===== src/rtl/unidade_muldiv_if.sv =====
// Request/write-back bundle between the issue stage, the multiply/divide unit and the register file.
// master = issuing side, slave = unidade_muldiv.
interface unidade_muldiv_if;
    logic        inicio;
    logic [2:0]  funct3;
    logic [4:0]  endereco_rd;
    logic [31:0] operando1;
    logic [31:0] operando2;
    logic        ocupado;
    logic        pronto;
    logic        reg_escrita;
    logic [4:0]  endereco_regd;
    logic [31:0] dado_escrita;

    modport master (
        output inicio, funct3, endereco_rd, operando1, operando2,
        input  ocupado, pronto, reg_escrita, endereco_regd, dado_escrita
    );

    modport slave (
        input  inicio, funct3, endereco_rd, operando1, operando2,
        output ocupado, pronto, reg_escrita, endereco_regd, dado_escrita
    );
endinterface


===== src/rtl/unidade_muldiv.sv =====
// Iterative RV32M multiply/divide unit, 32 iterations, fixed 33-edge latency from accept to write.
// The divider datapath is built only when MULDIV_DIVISAO_EN is defined.
module unidade_muldiv (
    input  logic            clock,
    input  logic            reset,
    unidade_muldiv_if.slave bus
);
    typedef enum logic [1:0] {OCIOSO, CALCULA, ESCREVE} estado_t;

    estado_t     estado_q, estado_d;
    logic [2:0]  funct3_q, funct3_d;
    logic [4:0]  rd_q, rd_d;
    logic [5:0]  cnt_q, cnt_d;
    logic [31:0] oper_b_q, oper_b_d;
    logic [63:0] acc_q, acc_d;
    logic        neg_q, neg_d;
    logic        ocupado_q, ocupado_d;
    logic        pronto_q, pronto_d;
    logic        reg_escrita_q, reg_escrita_d;
    logic [4:0]  endereco_regd_q, endereco_regd_d;
    logic [31:0] dado_escrita_q, dado_escrita_d;

    logic        assina1, assina2, sinal1, sinal2;
    logic [31:0] mag1, mag2;
    logic [32:0] soma;
    logic [63:0] acc_mul, acc_n, prod_final;
    logic [31:0] resultado;
    logic        escreve_prox;

`ifdef MULDIV_DIVISAO_EN
    logic        neg_rem_q, neg_rem_d;
    logic        div_zero_q, div_zero_d;
    logic [32:0] desloc;
    logic [31:0] subtrai;
    logic        cabe;
    logic [63:0] acc_div;
`endif

    // Operand signedness is decided by funct3 at accept; magnitudes feed both datapaths.
    always_comb begin
        assina1 = (bus.funct3 != 3'b011) && (bus.funct3 != 3'b101) && (bus.funct3 != 3'b111);
        assina2 = (bus.funct3 == 3'b000) || (bus.funct3 == 3'b001) ||
                  (bus.funct3 == 3'b100) || (bus.funct3 == 3'b110);
        sinal1  = assina1 && bus.operando1[31];
        sinal2  = assina2 && bus.operando2[31];
        mag1    = sinal1 ? (32'd0 - bus.operando1) : bus.operando1;
        mag2    = sinal2 ? (32'd0 - bus.operando2) : bus.operando2;
    end

    // acc holds {partial product, multiplier} for multiply and {remainder, dividend/quotient} for divide.
    always_comb begin
        soma    = {1'b0, acc_q[63:32]} + (acc_q[0] ? {1'b0, oper_b_q} : 33'd0);
        acc_mul = {soma, acc_q[31:1]};
`ifdef MULDIV_DIVISAO_EN
        desloc  = {acc_q[63:32], acc_q[31]};
        cabe    = desloc >= {1'b0, oper_b_q};
        subtrai = desloc[31:0] - oper_b_q;
        acc_div = cabe ? {subtrai, acc_q[30:0], 1'b1} : {desloc[31:0], acc_q[30:0], 1'b0};
        acc_n   = funct3_q[2] ? acc_div : acc_mul;
`else
        acc_n   = acc_mul;
`endif
    end

    // Result select from the accumulator as it stands after the final iteration.
    always_comb begin
        prod_final = neg_q ? (64'd0 - acc_n) : acc_n;
        resultado  = (funct3_q[1:0] == 2'b00) ? prod_final[31:0] : prod_final[63:32];
`ifdef MULDIV_DIVISAO_EN
        if (funct3_q[2]) begin
            if (funct3_q[1])
                resultado = neg_rem_q ? (32'd0 - acc_n[63:32]) : acc_n[63:32];
            else if (div_zero_q)
                resultado = 32'hFFFF_FFFF;
            else
                resultado = neg_q ? (32'd0 - acc_n[31:0]) : acc_n[31:0];
        end
`else
        if (funct3_q[2])
            resultado = 32'd0;
`endif
    end

    always_comb begin
        estado_d = estado_q;
        funct3_d = funct3_q;
        rd_d     = rd_q;
        cnt_d    = cnt_q;
        oper_b_d = oper_b_q;
        acc_d    = acc_q;
        neg_d    = neg_q;
`ifdef MULDIV_DIVISAO_EN
        neg_rem_d  = neg_rem_q;
        div_zero_d = div_zero_q;
`endif
        case (estado_q)
            OCIOSO: begin
                if (bus.inicio) begin
                    estado_d = CALCULA;
                    funct3_d = bus.funct3;
                    rd_d     = bus.endereco_rd;
                    cnt_d    = 6'd0;
                    neg_d    = sinal1 ^ sinal2;
                    if (bus.funct3[2]) begin
                        oper_b_d = mag2;
                        acc_d    = {32'd0, mag1};
                    end else begin
                        oper_b_d = mag1;
                        acc_d    = {32'd0, mag2};
                    end
`ifdef MULDIV_DIVISAO_EN
                    neg_rem_d  = sinal1;
                    div_zero_d = (bus.operando2 == 32'd0);
`endif
                end
            end
            CALCULA: begin
                acc_d = acc_n;
                cnt_d = cnt_q + 6'd1;
`ifdef MULDIV_DIVISAO_EN
                if (cnt_q == 6'd31)
                    estado_d = ESCREVE;
`else
                // Without a divider, divide requests leave after a single CALCULA cycle with a zero result.
                if (funct3_q[2] || (cnt_q == 6'd31))
                    estado_d = ESCREVE;
`endif
            end
            ESCREVE: estado_d = OCIOSO;
            default: estado_d = OCIOSO;
        endcase

        escreve_prox    = (estado_d == ESCREVE);
        ocupado_d       = (estado_d != OCIOSO);
        pronto_d        = escreve_prox;
        reg_escrita_d   = escreve_prox && (rd_q != 5'd0);
        endereco_regd_d = escreve_prox ? rd_q : 5'd0;
        dado_escrita_d  = escreve_prox ? resultado : 32'd0;
    end

    always_ff @(posedge clock or posedge reset) begin
        if (reset) begin
            estado_q        <= OCIOSO;
            funct3_q        <= 3'd0;
            rd_q            <= 5'd0;
            cnt_q           <= 6'd0;
            oper_b_q        <= 32'd0;
            acc_q           <= 64'd0;
            neg_q           <= 1'b0;
            ocupado_q       <= 1'b0;
            pronto_q        <= 1'b0;
            reg_escrita_q   <= 1'b0;
            endereco_regd_q <= 5'd0;
            dado_escrita_q  <= 32'd0;
`ifdef MULDIV_DIVISAO_EN
            neg_rem_q       <= 1'b0;
            div_zero_q      <= 1'b0;
`endif
        end else begin
            estado_q        <= estado_d;
            funct3_q        <= funct3_d;
            rd_q            <= rd_d;
            cnt_q           <= cnt_d;
            oper_b_q        <= oper_b_d;
            acc_q           <= acc_d;
            neg_q           <= neg_d;
            ocupado_q       <= ocupado_d;
            pronto_q        <= pronto_d;
            reg_escrita_q   <= reg_escrita_d;
            endereco_regd_q <= endereco_regd_d;
            dado_escrita_q  <= dado_escrita_d;
`ifdef MULDIV_DIVISAO_EN
            neg_rem_q       <= neg_rem_d;
            div_zero_q      <= div_zero_d;
`endif
        end
    end

    assign bus.ocupado       = ocupado_q;
    assign bus.pronto        = pronto_q;
    assign bus.reg_escrita   = reg_escrita_q;
    assign bus.endereco_regd = endereco_regd_q;
    assign bus.dado_escrita  = dado_escrita_q;
endmodule


===== src/flat_wrapper.sv =====
// flat-port wrapper written by rule: the top's interface ports become plain ports
module unidade_muldiv_flat 
  (clock, reset, bus_inicio, bus_funct3, bus_endereco_rd, bus_operando1, bus_operando2, bus_ocupado, bus_pronto, bus_reg_escrita, bus_endereco_regd, bus_dado_escrita);
  unidade_muldiv_if bus_i ();
  input  logic clock;
  input  logic reset;
  input wire logic [$bits(bus_i.inicio)-1:0] bus_inicio;
  input wire logic [$bits(bus_i.funct3)-1:0] bus_funct3;
  input wire logic [$bits(bus_i.endereco_rd)-1:0] bus_endereco_rd;
  input wire logic [$bits(bus_i.operando1)-1:0] bus_operando1;
  input wire logic [$bits(bus_i.operando2)-1:0] bus_operando2;
  output wire logic [$bits(bus_i.ocupado)-1:0] bus_ocupado;
  output wire logic [$bits(bus_i.pronto)-1:0] bus_pronto;
  output wire logic [$bits(bus_i.reg_escrita)-1:0] bus_reg_escrita;
  output wire logic [$bits(bus_i.endereco_regd)-1:0] bus_endereco_regd;
  output wire logic [$bits(bus_i.dado_escrita)-1:0] bus_dado_escrita;
  assign bus_i.inicio = bus_inicio;
  assign bus_i.funct3 = bus_funct3;
  assign bus_i.endereco_rd = bus_endereco_rd;
  assign bus_i.operando1 = bus_operando1;
  assign bus_i.operando2 = bus_operando2;
  assign bus_ocupado = bus_i.ocupado;
  assign bus_pronto = bus_i.pronto;
  assign bus_reg_escrita = bus_i.reg_escrita;
  assign bus_endereco_regd = bus_i.endereco_regd;
  assign bus_dado_escrita = bus_i.dado_escrita;
  unidade_muldiv u_core (.clock(clock), .reset(reset), .bus(bus_i));
endmodule

===== config.mk =====
export PLATFORM = ihp-sg13g2
export DESIGN_NAME = unidade_muldiv_flat
export DESIGN_NICKNAME = d
export VERILOG_FILES = /design/src/rtl/unidade_muldiv_if.sv /design/src/rtl/unidade_muldiv.sv /design/src/flat_wrapper.sv
export SDC_FILE = /design/constraint.sdc
export NUM_CORES = 1
export LEC_CHECK = 0
export BUFFER_PORTS_ARGS = -buffer_cell sg13g2_buf_2
export CORE_ASPECT_RATIO = 0.9
export CORE_MARGIN = 30
export CORE_UTILIZATION = 62
export DETAILED_ROUTE_END_ITERATION = 8
export PLACE_DENSITY = 0.82
export REMOVE_ABC_BUFFERS = 1
export SLEW_MARGIN = 20
export SYNTH_ARGS = -nofsm -noshare
export SYNTH_HDL_FRONTEND = slang
export SYNTH_SLANG_ARGS = --single-unit
export TNS_END_PERCENT = 100

===== constraint.sdc =====
create_clock -name clock -period 8 [get_ports clock]
set_input_delay 0.8 -clock clock [delete_from_list [all_inputs] [get_ports clock]]
set_output_delay 0.8 -clock clock [all_outputs]
set_load 0.005 [all_outputs]

; Yosys cells after proc, flatten, opt, wreduce, memory -nomap -nowiden
; Cells that the tools add are included.
[word_totals]
wordCells = 62
ff_bits = 153
[classes]
n_bitwise = 1
mux = 17
addsub = 5
n_reduce_logical = 17
eq_ne = 10
[ops]
columns = operator, n
row1 = 32-bit 2-to-1 mux, 8
row2 = 64-bit 2-to-1 mux, 2
row3 = 64-bit one-hot mux with 2 select lines, 1
row4 = "1-bit by 32-bit subtractor with 32-bit output, first input constant", 2
row5 = "1-bit by 64-bit subtractor with 64-bit output, first input constant", 1
row6 = 32-bit by 33-bit adder with 33-bit output, 1
row7 = 6-bit one-hot mux with 2 select lines, 1
row8 = "6-bit by 1-bit adder with 6-bit output, second input constant", 1
row9 = "3-bit equality test, second input constant", 2
row10 = "6-bit by 5-bit equality test with 1-bit output, second input constant", 1
row11 = 6-bit 2-to-1 mux, 1
row12 = "3-bit inequality test, second input constant", 2
row13 = 1-bit logical AND, 5
row14 = 5-bit 2-to-1 mux, 1
row15 = 5-bit nonzero test, 1
row16 = 2-bit zero test, 2
row17 = 1-bit logical OR, 4
row18 = 2-bit 2-to-1 mux, 2
row19 = 2-bit one-hot mux with 2 select lines, 1
row20 = 2-bit AND reduction, 2
row21 = 2-bit nonzero test, 2
row22 = "3-bit by 1-bit equality test with 1-bit output, second input constant", 1
row23 = 3-bit zero test, 1
row24 = "3-bit by 2-bit inequality test with 1-bit output, second input constant", 1
row25 = other kinds (4), 4

; Logic depth before layout (Yosys ltp)
; Gate-level depths: netlist (run 1).
[depth]
depth_word = 9
mapped_depth = 23
depth_no_buf = 14

; Worst setup path before layout (run 1)
; Ideal clock, no wire load.
[synth_timing]
path_kind = input to register
start = input port bus_operando2[1]
end = register u_core.oper_b_q[31]
path_buffers = 4
t_arrival_ns = 2.998
stages = 18
setup_slack_ns = 4.874
required_ns = 7.872
cell_sequence = buf_1 nor4_1 and4_1 buf_2 nand4_1 buf_2 nor4_1 nand4_1 buf_1 nor4_1 nor2b_1 nand2b_1 nor3_1 nand2b_1 nor3_1 o21ai_1 mux2_1 o21ai_1
[synth_via]
elab_chain_cells = 3
[synth_rtl]
columns = element, line
row1 = from (decl), flat_wrapper.sv:11  ; input wire logic [$bits(bus_i.operando2)-1:0] bus_operando2;
row2 = 1-bit by 32-bit subtractor with 32-bit output, unidade_muldiv.sv:47  ; mag2 = sinal2 ? (32'd0 - bus.operando2) : bus.operando2;
row3 = 32-bit 2-to-1 mux, unidade_muldiv.sv:47
row4 = 32-bit 2-to-1 mux, unidade_muldiv.sv:104  ; if (bus.funct3[2]) begin
row5 = to (signal assigned), unidade_muldiv.sv:164  ; oper_b_q <= oper_b_d;
row6 = to (decl), unidade_muldiv.sv:14  ; logic [31:0] oper_b_q, oper_b_d;
; Every way passes these cells.
; A chain may end at the register's enable or synchronous reset.

; Worst setup path after layout (run 1)
[layout_timing]
start = register u_core.acc_q[0]
end = register u_core.dado_escrita_q[30] (netlist: u_core.bus.dado_escrita[30])
[layout_via]
elab_chain_cells = 7
[layout_rtl]
columns = element, line
row1 = from (decl), unidade_muldiv.sv:15  ; logic [63:0] acc_q, acc_d;
row2 = from (signal assigned), unidade_muldiv.sv:148  ; acc_q <= 64'd0;
row3 = from (signal assigned), unidade_muldiv.sv:165  ; acc_q <= acc_d;
row4 = 32-bit 2-to-1 mux (*), unidade_muldiv.sv:52  ; soma = {1'b0, acc_q[63:32]} + (acc_q[0] ? {1'b0, oper_b_q} : 33'd0);
row5 = 32-bit by 33-bit adder with 33-bit output (*), unidade_muldiv.sv:52
row6 = 1-bit by 64-bit subtractor with 64-bit output, unidade_muldiv.sv:67  ; prod_final = neg_q ? (64'd0 - acc_n) : acc_n;
row7 = 64-bit 2-to-1 mux (*), unidade_muldiv.sv:67
row8 = 32-bit 2-to-1 mux (*), unidade_muldiv.sv:68  ; resultado = (funct3_q[1:0] == 2'b00) ? prod_final[31:0] : prod_final[63:32];
row9 = 32-bit 2-to-1 mux (*), unidade_muldiv.sv:79  ; if (funct3_q[2])
row10 = 32-bit 2-to-1 mux (*), unidade_muldiv.sv:138  ; dado_escrita_d = escreve_prox ? resultado : 32'd0;
row11 = net u_core.dado_escrita_d[30], unidade_muldiv.sv:21  ; logic [31:0] dado_escrita_q, dado_escrita_d;
row12 = to (signal assigned), unidade_muldiv.sv:171  ; dado_escrita_q <= dado_escrita_d;
row13 = to (decl), unidade_muldiv.sv:21
; The timed path passes the listed nets; every way through them passes the cells marked *.

==> results of run 1 <==
## kinds of logic (layout without fill, tap and decap cells)
family,after synthesis,count (layout)
AO/OA/AOI/OAI,448,448
XOR/XNOR,174,174
buffers and inverters,319,391
flip-flops,152,152
multiplexers,21,21
AND/OR/NAND/NOR,732,732
## metal layers
| layer | global-route usage | vias to the layer above | share of wire | wire, um |
|---|---|---|---|---|
| Metal1 | - | 6456 | - | - |
| Metal2 | 0.2629 | 6153 | 0.47 | 25980 |
| Metal3 | 0.1754 | 751 | 0.45 | 24740 |
| Metal4 | 0.004502 | 10 | 0.078 | 4327 |
| Metal5 | 0 | - | 0.0014 | 75 |
## power breakdown
| group | switching, mW | total [mW] | internal [mW] |
|---|---|---|---|
| Combinational | 1.01 | 1.62 | 0.608 |
| Sequential | 0.226 | 1.66 | 1.43 |
| Clock | 0.278 | 0.874 | 0.596 |
| Total | 1.51 | 4.15 | 2.64 |
## cells in the final DEF (no fill, tap or decap), drive strengths merged
master,count
nor2,165
nor3,40
a221oi,21
nand2b,19
a21o,22
nor4,16
and2,39
and3,16
mux2,21
nand3b,10
or4,13
o21ai,215
nand2,212
nor2b,53
nand4,39
xor2,65
dfrbpq,152
inv,83
buf,308
nand3,69
a21oi,111
and4,10
xnor2,109
a22oi,79
or3,10
or2,21
## cell usage after synthesis, drive strengths merged, types with 53 or more instances
library cell	number	area [um2]
inv	75	408.2
a22oi	79	857.0
nand2	212	1539
nor2b	53	484.4
nand3	69	626.0
a21oi	111	1012
nor2	165	1198
dfrbpq	152	7446
xnor2	109	1582
buf	244	1999
o21ai	215	1950
xor2	65	943.5
## sequential cells by signal, indices dropped and copies added, names as in the netlist
name and count:
u_core.acc_q 64, u_core.bus.dado_escrita 32, u_core.bus.endereco_regd 5, u_core.bus.ocupado 1, u_core.bus.reg_escrita 1, u_core.cnt_q 6
u_core.estado_q 2, u_core.funct3_q 3, u_core.neg_q 1, u_core.oper_b_q 32, u_core.rd_q 5
## worst max-delay path by stage
stage | endpoint | slack (ns) | depth (start not counted)
2_1_floorplan | u_core.bus.dado_escrita[31]$_DFF_PP0_ | 4.19 | 13
3_3_place_gp | u_core.oper_b_q[31]$_DFFE_PP0P_ | 4.30 | 15
3_5_place_dp | u_core.oper_b_q[31]$_DFFE_PP0P_ | 4.20 | 15
4_1_cts | u_core.bus.dado_escrita[30]$_DFF_PP0_ | 4.28 | 17
5_1_grt | u_core.bus.dado_escrita[30]$_DFF_PP0_ | 3.87 | 17
6_report | u_core.bus.dado_escrita[30]$_DFF_PP0_ | 4.14 | 17
## metrics by stage
step                area, um2  instances  utilization  hold WS, ns  setup WS (ns)
floorplan               21560       1602            -       0.2643          4.192
global placement        23640       1861       0.6358       0.2739          4.297
detailed placement      23640       1861       0.6358       0.2771          4.203
CTS                     25190       1918       0.6774       0.2843          4.285
global route            25190       1918       0.6774       0.2984          3.873
finish                  25190       1918       0.6774       0.2864          4.140
## cell type report
cell class | instances | area (um2)
Multi-Input combinational cell | 1375 | 13700
Fill cell | 1879 | 12000
Sequential cell | 152 | 7446
Timing Repair Buffer | 259 | 2087
Clock buffer | 49 | 1504
Inverter | 75 | 408.2
Clock inverter | 8 | 43.55
==> summary.txt, run 1 <==
Outcome
  – Outcome: finished, violations left
  – Failing checks: fanout limit

STA
  – Max-fanout violation count: 1
  – Setup TNS: 0 ns
  – Final setup fails: 0
  – Slew Viols, Final: 0
  – RSZ-0062 raised after global routing: false
  – Final Skew: roughly 0.0074 ns
  – Final min period: a little under 4 ns
  – Worst slew pin tran: about 0.69 ns
  – Final Cycle Share: 0.4825
  – Max_slew headroom: 0.7251
  – F_max: about 260 MHz
  – Final hold violations: 0

Pwr
  – Pleak: 890.9 nW
  – Cell Pwr Density: approximately 160 nW/um2
  – Worst vdd ir: about 0.0044 V
  – Final Power: approximately 4.1 mW

Logic synthesis
  – Dominant synthesized flop cell: dfrbpq_1
  – Compound-Gate Fraction of Synth Area: 0.1870
  – Average size of a mapped cell: approximately 13 um2
  – Post-synthesis simple-gate area fraction: 0.2712
  – Synth Warn #: 1
  – Post-synthesis cell area: 23,560 um2
  – Syn Inst Count: roughly 1.8k
  – Largest family of logic cells by synthesized area: simple AND/OR/NAND/NOR gates
  – Multiplexer area fraction after synthesis: 0.01618
  – #FFs+latches synth: around 150
  – Synth cell types: 34
  – Xor/xnor share of the synthesized area: 0.1072
  – Post-synthesis sequential area ratio: 0.3161

Min path
  – Hold Path End: u_core.bus.endereco_regd[3]$_DFF_PP0_
  – Hold WC Path Type: flop to flop
  – Hold path depth: 1
  – Hold Crit Start: u_core.rd_q[3]$_DFFE_PP0P_

Worst setup path
  – CP dominant cell by count: buf_1
  – Worst R2R Setup Slack: 4.14 ns
  – CP Data Arrival Time: just over 4 ns
  – Setup crit start kind: flop
  – CP Buf/Inv Count: 4
  – Worst-case reg-to-reg path depth: 17
  – Crit path launch: u_core.acc_q[0]$_DFFE_PP0P_
  – Critical Path RT: 8.24 ns
  – FF-to-FF End: u_core.bus.dado_escrita[30]$_DFF_PP0_
  – Top Family by Delay on Critical Path: simple AND/OR/NAND/NOR gates
  – Critical path's slowest cell: a221oi_1
  – Max FO, Critical Path: 8
  – R2R Path Start: u_core.acc_q[0]$_DFFE_PP0P_
  – Max incr delay on CP: roughly 0.52 ns
  – Worst setup EP type: flop
  – Critical path, cell by cell: buf_1 -> buf_1 -> buf_1 -> buf_1 -> nand2_1 -> a221oi_1 -> and4_1 -> o21ai_1 -> nand2_1 -> a22oi_1 -> xnor2_1 -> and4_1 -> and4_1 -> nand4_1 -> and3_1 -> o21ai_1 -> a21oi_1
  – Critical path class: flop to flop

Routing
  – Iteration-0 DRC Markers: roughly 1.0k
  – Avg WL per Cell: between 20 and 30 um
  – Vias per cell: about 7
  – Drt first pass iters: 4
  – Drt drc: 0
  – Routed Wire Length: between 50,000 and 60,000 um
  – ANT nets after route: 0
  – Via count: about 13k

GRT
  – First-pass GRT wire length: about 84,000 um
  – Initial antenna violation count: 0
  – Number of global-route vias before repair: 12.45k
  – Gr usage total: 0.1087
  – Largest net degree at the start of global routing: 17
  – Grt total ovfl: 0

Finish
  – Area growth syn-to-layout: 6.940%
  – Diodes inserted: 0
  – Nets: about 2.0k
  – Share of cells above drive strength 1: 0.09020

CTS
  – PostCTS Resize Cnt: 0
  – CTS tree: done
  – Clock buffer count from CTS: slightly below 50
  – CTS root buf: buf_8
  – Clock Latency Late Sink: 0.37 ns
  – Clock sink count: roughly 150
  – Clk slew on worst S/H paths: 0.03 ns
  – Post-CTS setup repair buffer count: 0
  – CTS H-tree lvls: 5
  – # hold bufs at CTS: 0
  – Clock tree buffer depth: 3

Floorplan
  – Die height: between 200 and 250 um
  – Tapcell count: 0
  – Die W: roughly 270 um
  – Die area: ~65,000 um2
  – Top Ports: approximately 120
  – Initial Util: 0.6334
  – # rows: 48
  – CORE AREA: between 30,000 and 40,000 um2

Placed design
  – HPWL Detailed: ~44,000 um
  – IO buf count: 114
  – GPL Wtd Cong: 0.5544

Job
  – Max cap viols: 0
Note: power is estimated with default switching activity, not from simulation.
==> run 2, diff against run 1 <==
==> constraint.sdc (replaced) <==
create_clock -name clock -period 3.7 [get_ports clock]
set_input_delay 0.37 -clock clock [delete_from_list [all_inputs] [get_ports clock]]
set_output_delay 0.37 -clock clock [all_outputs]
set_load 0.005 [all_outputs]
==> run 2 against run 1 <==
Effect of this change:
- the flow still finishes with violations (fanout limit)
- design area increased by 0.35%
- critical endpoint is now u_core.bus.dado_escrita[31]$_DFF_PP0_
- highest routed layer unchanged
- critical path depth decreased by 3
- largest power group unchanged
- largest cell class unchanged
- count of clock-buffer cells in the layout unchanged
==> summary.txt, run 2 (same netlist as run 1, synthesis figures left out) <==
Outcome
  – Outcome: finished, violations left
  – Failing checks: fanout limit

Min path
  – Hold WC Path Type: input pin to flop

Worst setup path
  – Worst setup path end: u_core.bus.dado_escrita[31]$_DFF_PP0_
  – Critical Path RT: just under 4 ns
  – Critical path class: flop to flop
  – Levels on crit path: 14
  – Worst-case reg-to-reg path depth: 14
  – Setup crit start kind: flop
  – Top Family by Delay on Critical Path: simple AND/OR/NAND/NOR gates
  – Max FO, Critical Path: 6
  – FF-to-FF End: u_core.bus.dado_escrita[31]$_DFF_PP0_
  – Worst R2R Setup Slack: approximately 0.22 ns
  – Worst setup EP type: flop
  – CP Buf/Inv Count: 0
  – Critical path, cell by cell: or4_1 -> or3_1 -> or4_1 -> nor2b_2 -> nand4_1 -> nor4_2 -> nand4_1 -> nor4_2 -> and4_1 -> and4_1 -> nand4_1 -> nor3_2 -> a221oi_1 -> a21oi_2
  – CP Data Arrival Time: roughly 3.7 ns
  – Crit path launch: u_core.acc_q[1]$_DFFE_PP0P_
  – R2R Path Start: u_core.acc_q[1]$_DFFE_PP0P_
  – Critical path's slowest cell: nor4_2
  – CP dominant cell by count: nand4_1
  – Max incr delay on CP: 0.33 ns

Placed design
  – Cells after DPL: ~1.9k
  – HPWL Detailed: about 44,000 um
  – Pre-CTS setup slack: 0.3386 ns
  – IO buf count: 114
  – GPL Wtd Cong: approximately 0.55
  – Post-placement cell area: around 24,000 um2

Floorplan
  – # rows: 48
  – Die area: 65,020 um2
  – Die W: 265.5 um
  – Die height: 244.9 um
  – CORE AREA: 37,190 um2
  – Tapcell count: 0
  – Initial Util: 0.6334
  – Top Ports: 115

Routing
  – Routed Wire Length: ~55,000 um
  – Drt drc: 0
  – ANT nets after route: 0
  – Via count: between 10k and 15k
  – Avg WL per Cell: around 28 um
  – Drt first pass iters: 5
  – Iteration-0 DRC Markers: a little under 1k
  – Vias per cell: ~6.9

Pwr
  – Pleak: 899.4 nW
  – Comb pwr share: 0.393
  – Part of the power in registers: 0.398
  – Part of the power in the clock network: 0.209
  – Cell Pwr Density: 355.1 nW/um2
  – Sw frac: 0.3628
  – Int Power: roughly 5.7 mW
  – Psw: between 3 and 4 mW
  – Worst vdd ir: approximately 0.0093 V
  – Final Power: roughly 9 mW

GRT
  – Number of global-route vias before repair: around 13k
  – Largest net degree at the start of global routing: 17
  – Grt total ovfl: 0
  – Gr usage total: 0.1093
  – Initial antenna violation count: 0
  – First-pass GRT wire length: ~84,000 um

Finish
  – Final Non-Filler Cells: roughly 1.9k
  – Post-layout util: 0.6798
  – Fin area: approximately 25,000 um2
  – Share of cells above drive strength 1: 0.09016
  – Most frequent cells in the layout: o21ai_1, nand2_1, nor2_1, buf_1, dfrbpq_1
  – Commonest non-fill, non-tap cell in the layout: o21ai_1
  – Area growth syn-to-layout: 7.317%
  – Largest reg by FF count: u_core.acc_q
  – Diodes inserted: 0
  – Largest register FFs: between 60 and 70
  – Filler cell count: 1,826
  – Nets: around 2.0k

STA
  – Final min period: approximately 3.5 ns
  – WHS: 0.1867 ns
  – Worst slew pin tran: 0.5449 ns
  – Max_slew headroom: 0.7827
  – Final Cycle Share: 0.9392
  – Slew Viols, Final: 0
  – Final hold violations: 0
  – F_max: about 290 MHz
  – Max-fanout violation count: 1
  – Final Skew: approximately 0.011 ns
  – Setup TNS: 0 ns
  – Final setup fails: 0
  – RSZ-0062 raised after global routing: false
  – Final setup margin: roughly 0.22 ns

CTS
  – Clock buffer count from CTS: 49
  – Clock sink count: 152
  – Clock Latency Late Sink: ~0.37 ns
  – CTS tree: done
  – Clock tree buffer depth: 3
  – # hold bufs at CTS: 0
  – CTS H-tree lvls: 5
  – Clk slew on worst S/H paths: 0.03 ns
  – CTS root buf: buf_8

Job
  – Max cap viols: 0
## run 2: worst min path at each step
stage / start / to / slack [ns] / depth (start not counted)
2_1_floorplan: u_core.rd_q[4]$_DFFE_PP0P_ / u_core.bus.endereco_regd[4]$_DFF_PP0_ / 0.26 / 1
3_3_place_gp: u_core.acc_q[46]$_DFFE_PP0P_ / u_core.acc_q[46]$_DFFE_PP0P_ / 0.28 / 2
3_5_place_dp: u_core.acc_q[46]$_DFFE_PP0P_ / u_core.acc_q[46]$_DFFE_PP0P_ / 0.28 / 2
4_1_cts: bus_endereco_rd[3] / u_core.rd_q[3]$_DFFE_PP0P_ / 0.15 / 2
5_1_grt: bus_endereco_rd[3] / u_core.rd_q[3]$_DFFE_PP0P_ / 0.16 / 2
6_report: bus_endereco_rd[3] / u_core.rd_q[3]$_DFFE_PP0P_ / 0.19 / 2
## run 2: worst reg2reg max path: stages (launching register included)
cell and delay, ns:
dfrbpq_1 0.22, or4_1 0.29, or3_1 0.25, or4_1 0.28
nor2b_2 0.07, nand4_1 0.23, nor4_2 0.20, nand4_1 0.27
nor4_2 0.33, and4_1 0.32, and4_1 0.27, nand4_1 0.26
nor3_2 0.13, a221oi_1 0.11, a21oi_2 0.10
## run 2: what timing repair did
item	4_1_cts	5_1_grt
gates resized for setup	0	0
endpoints found under the setup margin	0	1
setup buffers	0	2
## run 2: power by group through the flow
stage,logic [mW],clock network (mW),registers [mW]
after global placement,3.34,0,3.54
final,3.53,1.88,3.57
after detailed placement,3.42,0,3.58
after CTS,3.45,1.88,3.56
after global routing,3.86,1.96,3.63
after floorplan,2.25,0,3.57
## run 2: metal layers
metal / up-vias / global-route usage / routed length (um)
Metal1: 6468 / - / -
Metal2: 6143 / 0.2617 / 25400
Metal3: 634 / 0.1806 / 25330
Metal4: 19 / 0.002153 / 3850
Metal5: - / 0 / 142
## run 2: cell type report
class / instances / area, um2 / area share
clock inverters: 8 / 43.55 / 0.001723
repair buffers: 271 / 2175 / 0.08605
flip-flops and latches: 152 / 7446 / 0.2946
multi-input cells: 1375 / 13700 / 0.5420
clock buffers: 49 / 1504 / 0.05950
inverters: 75 / 408.2 / 0.01615
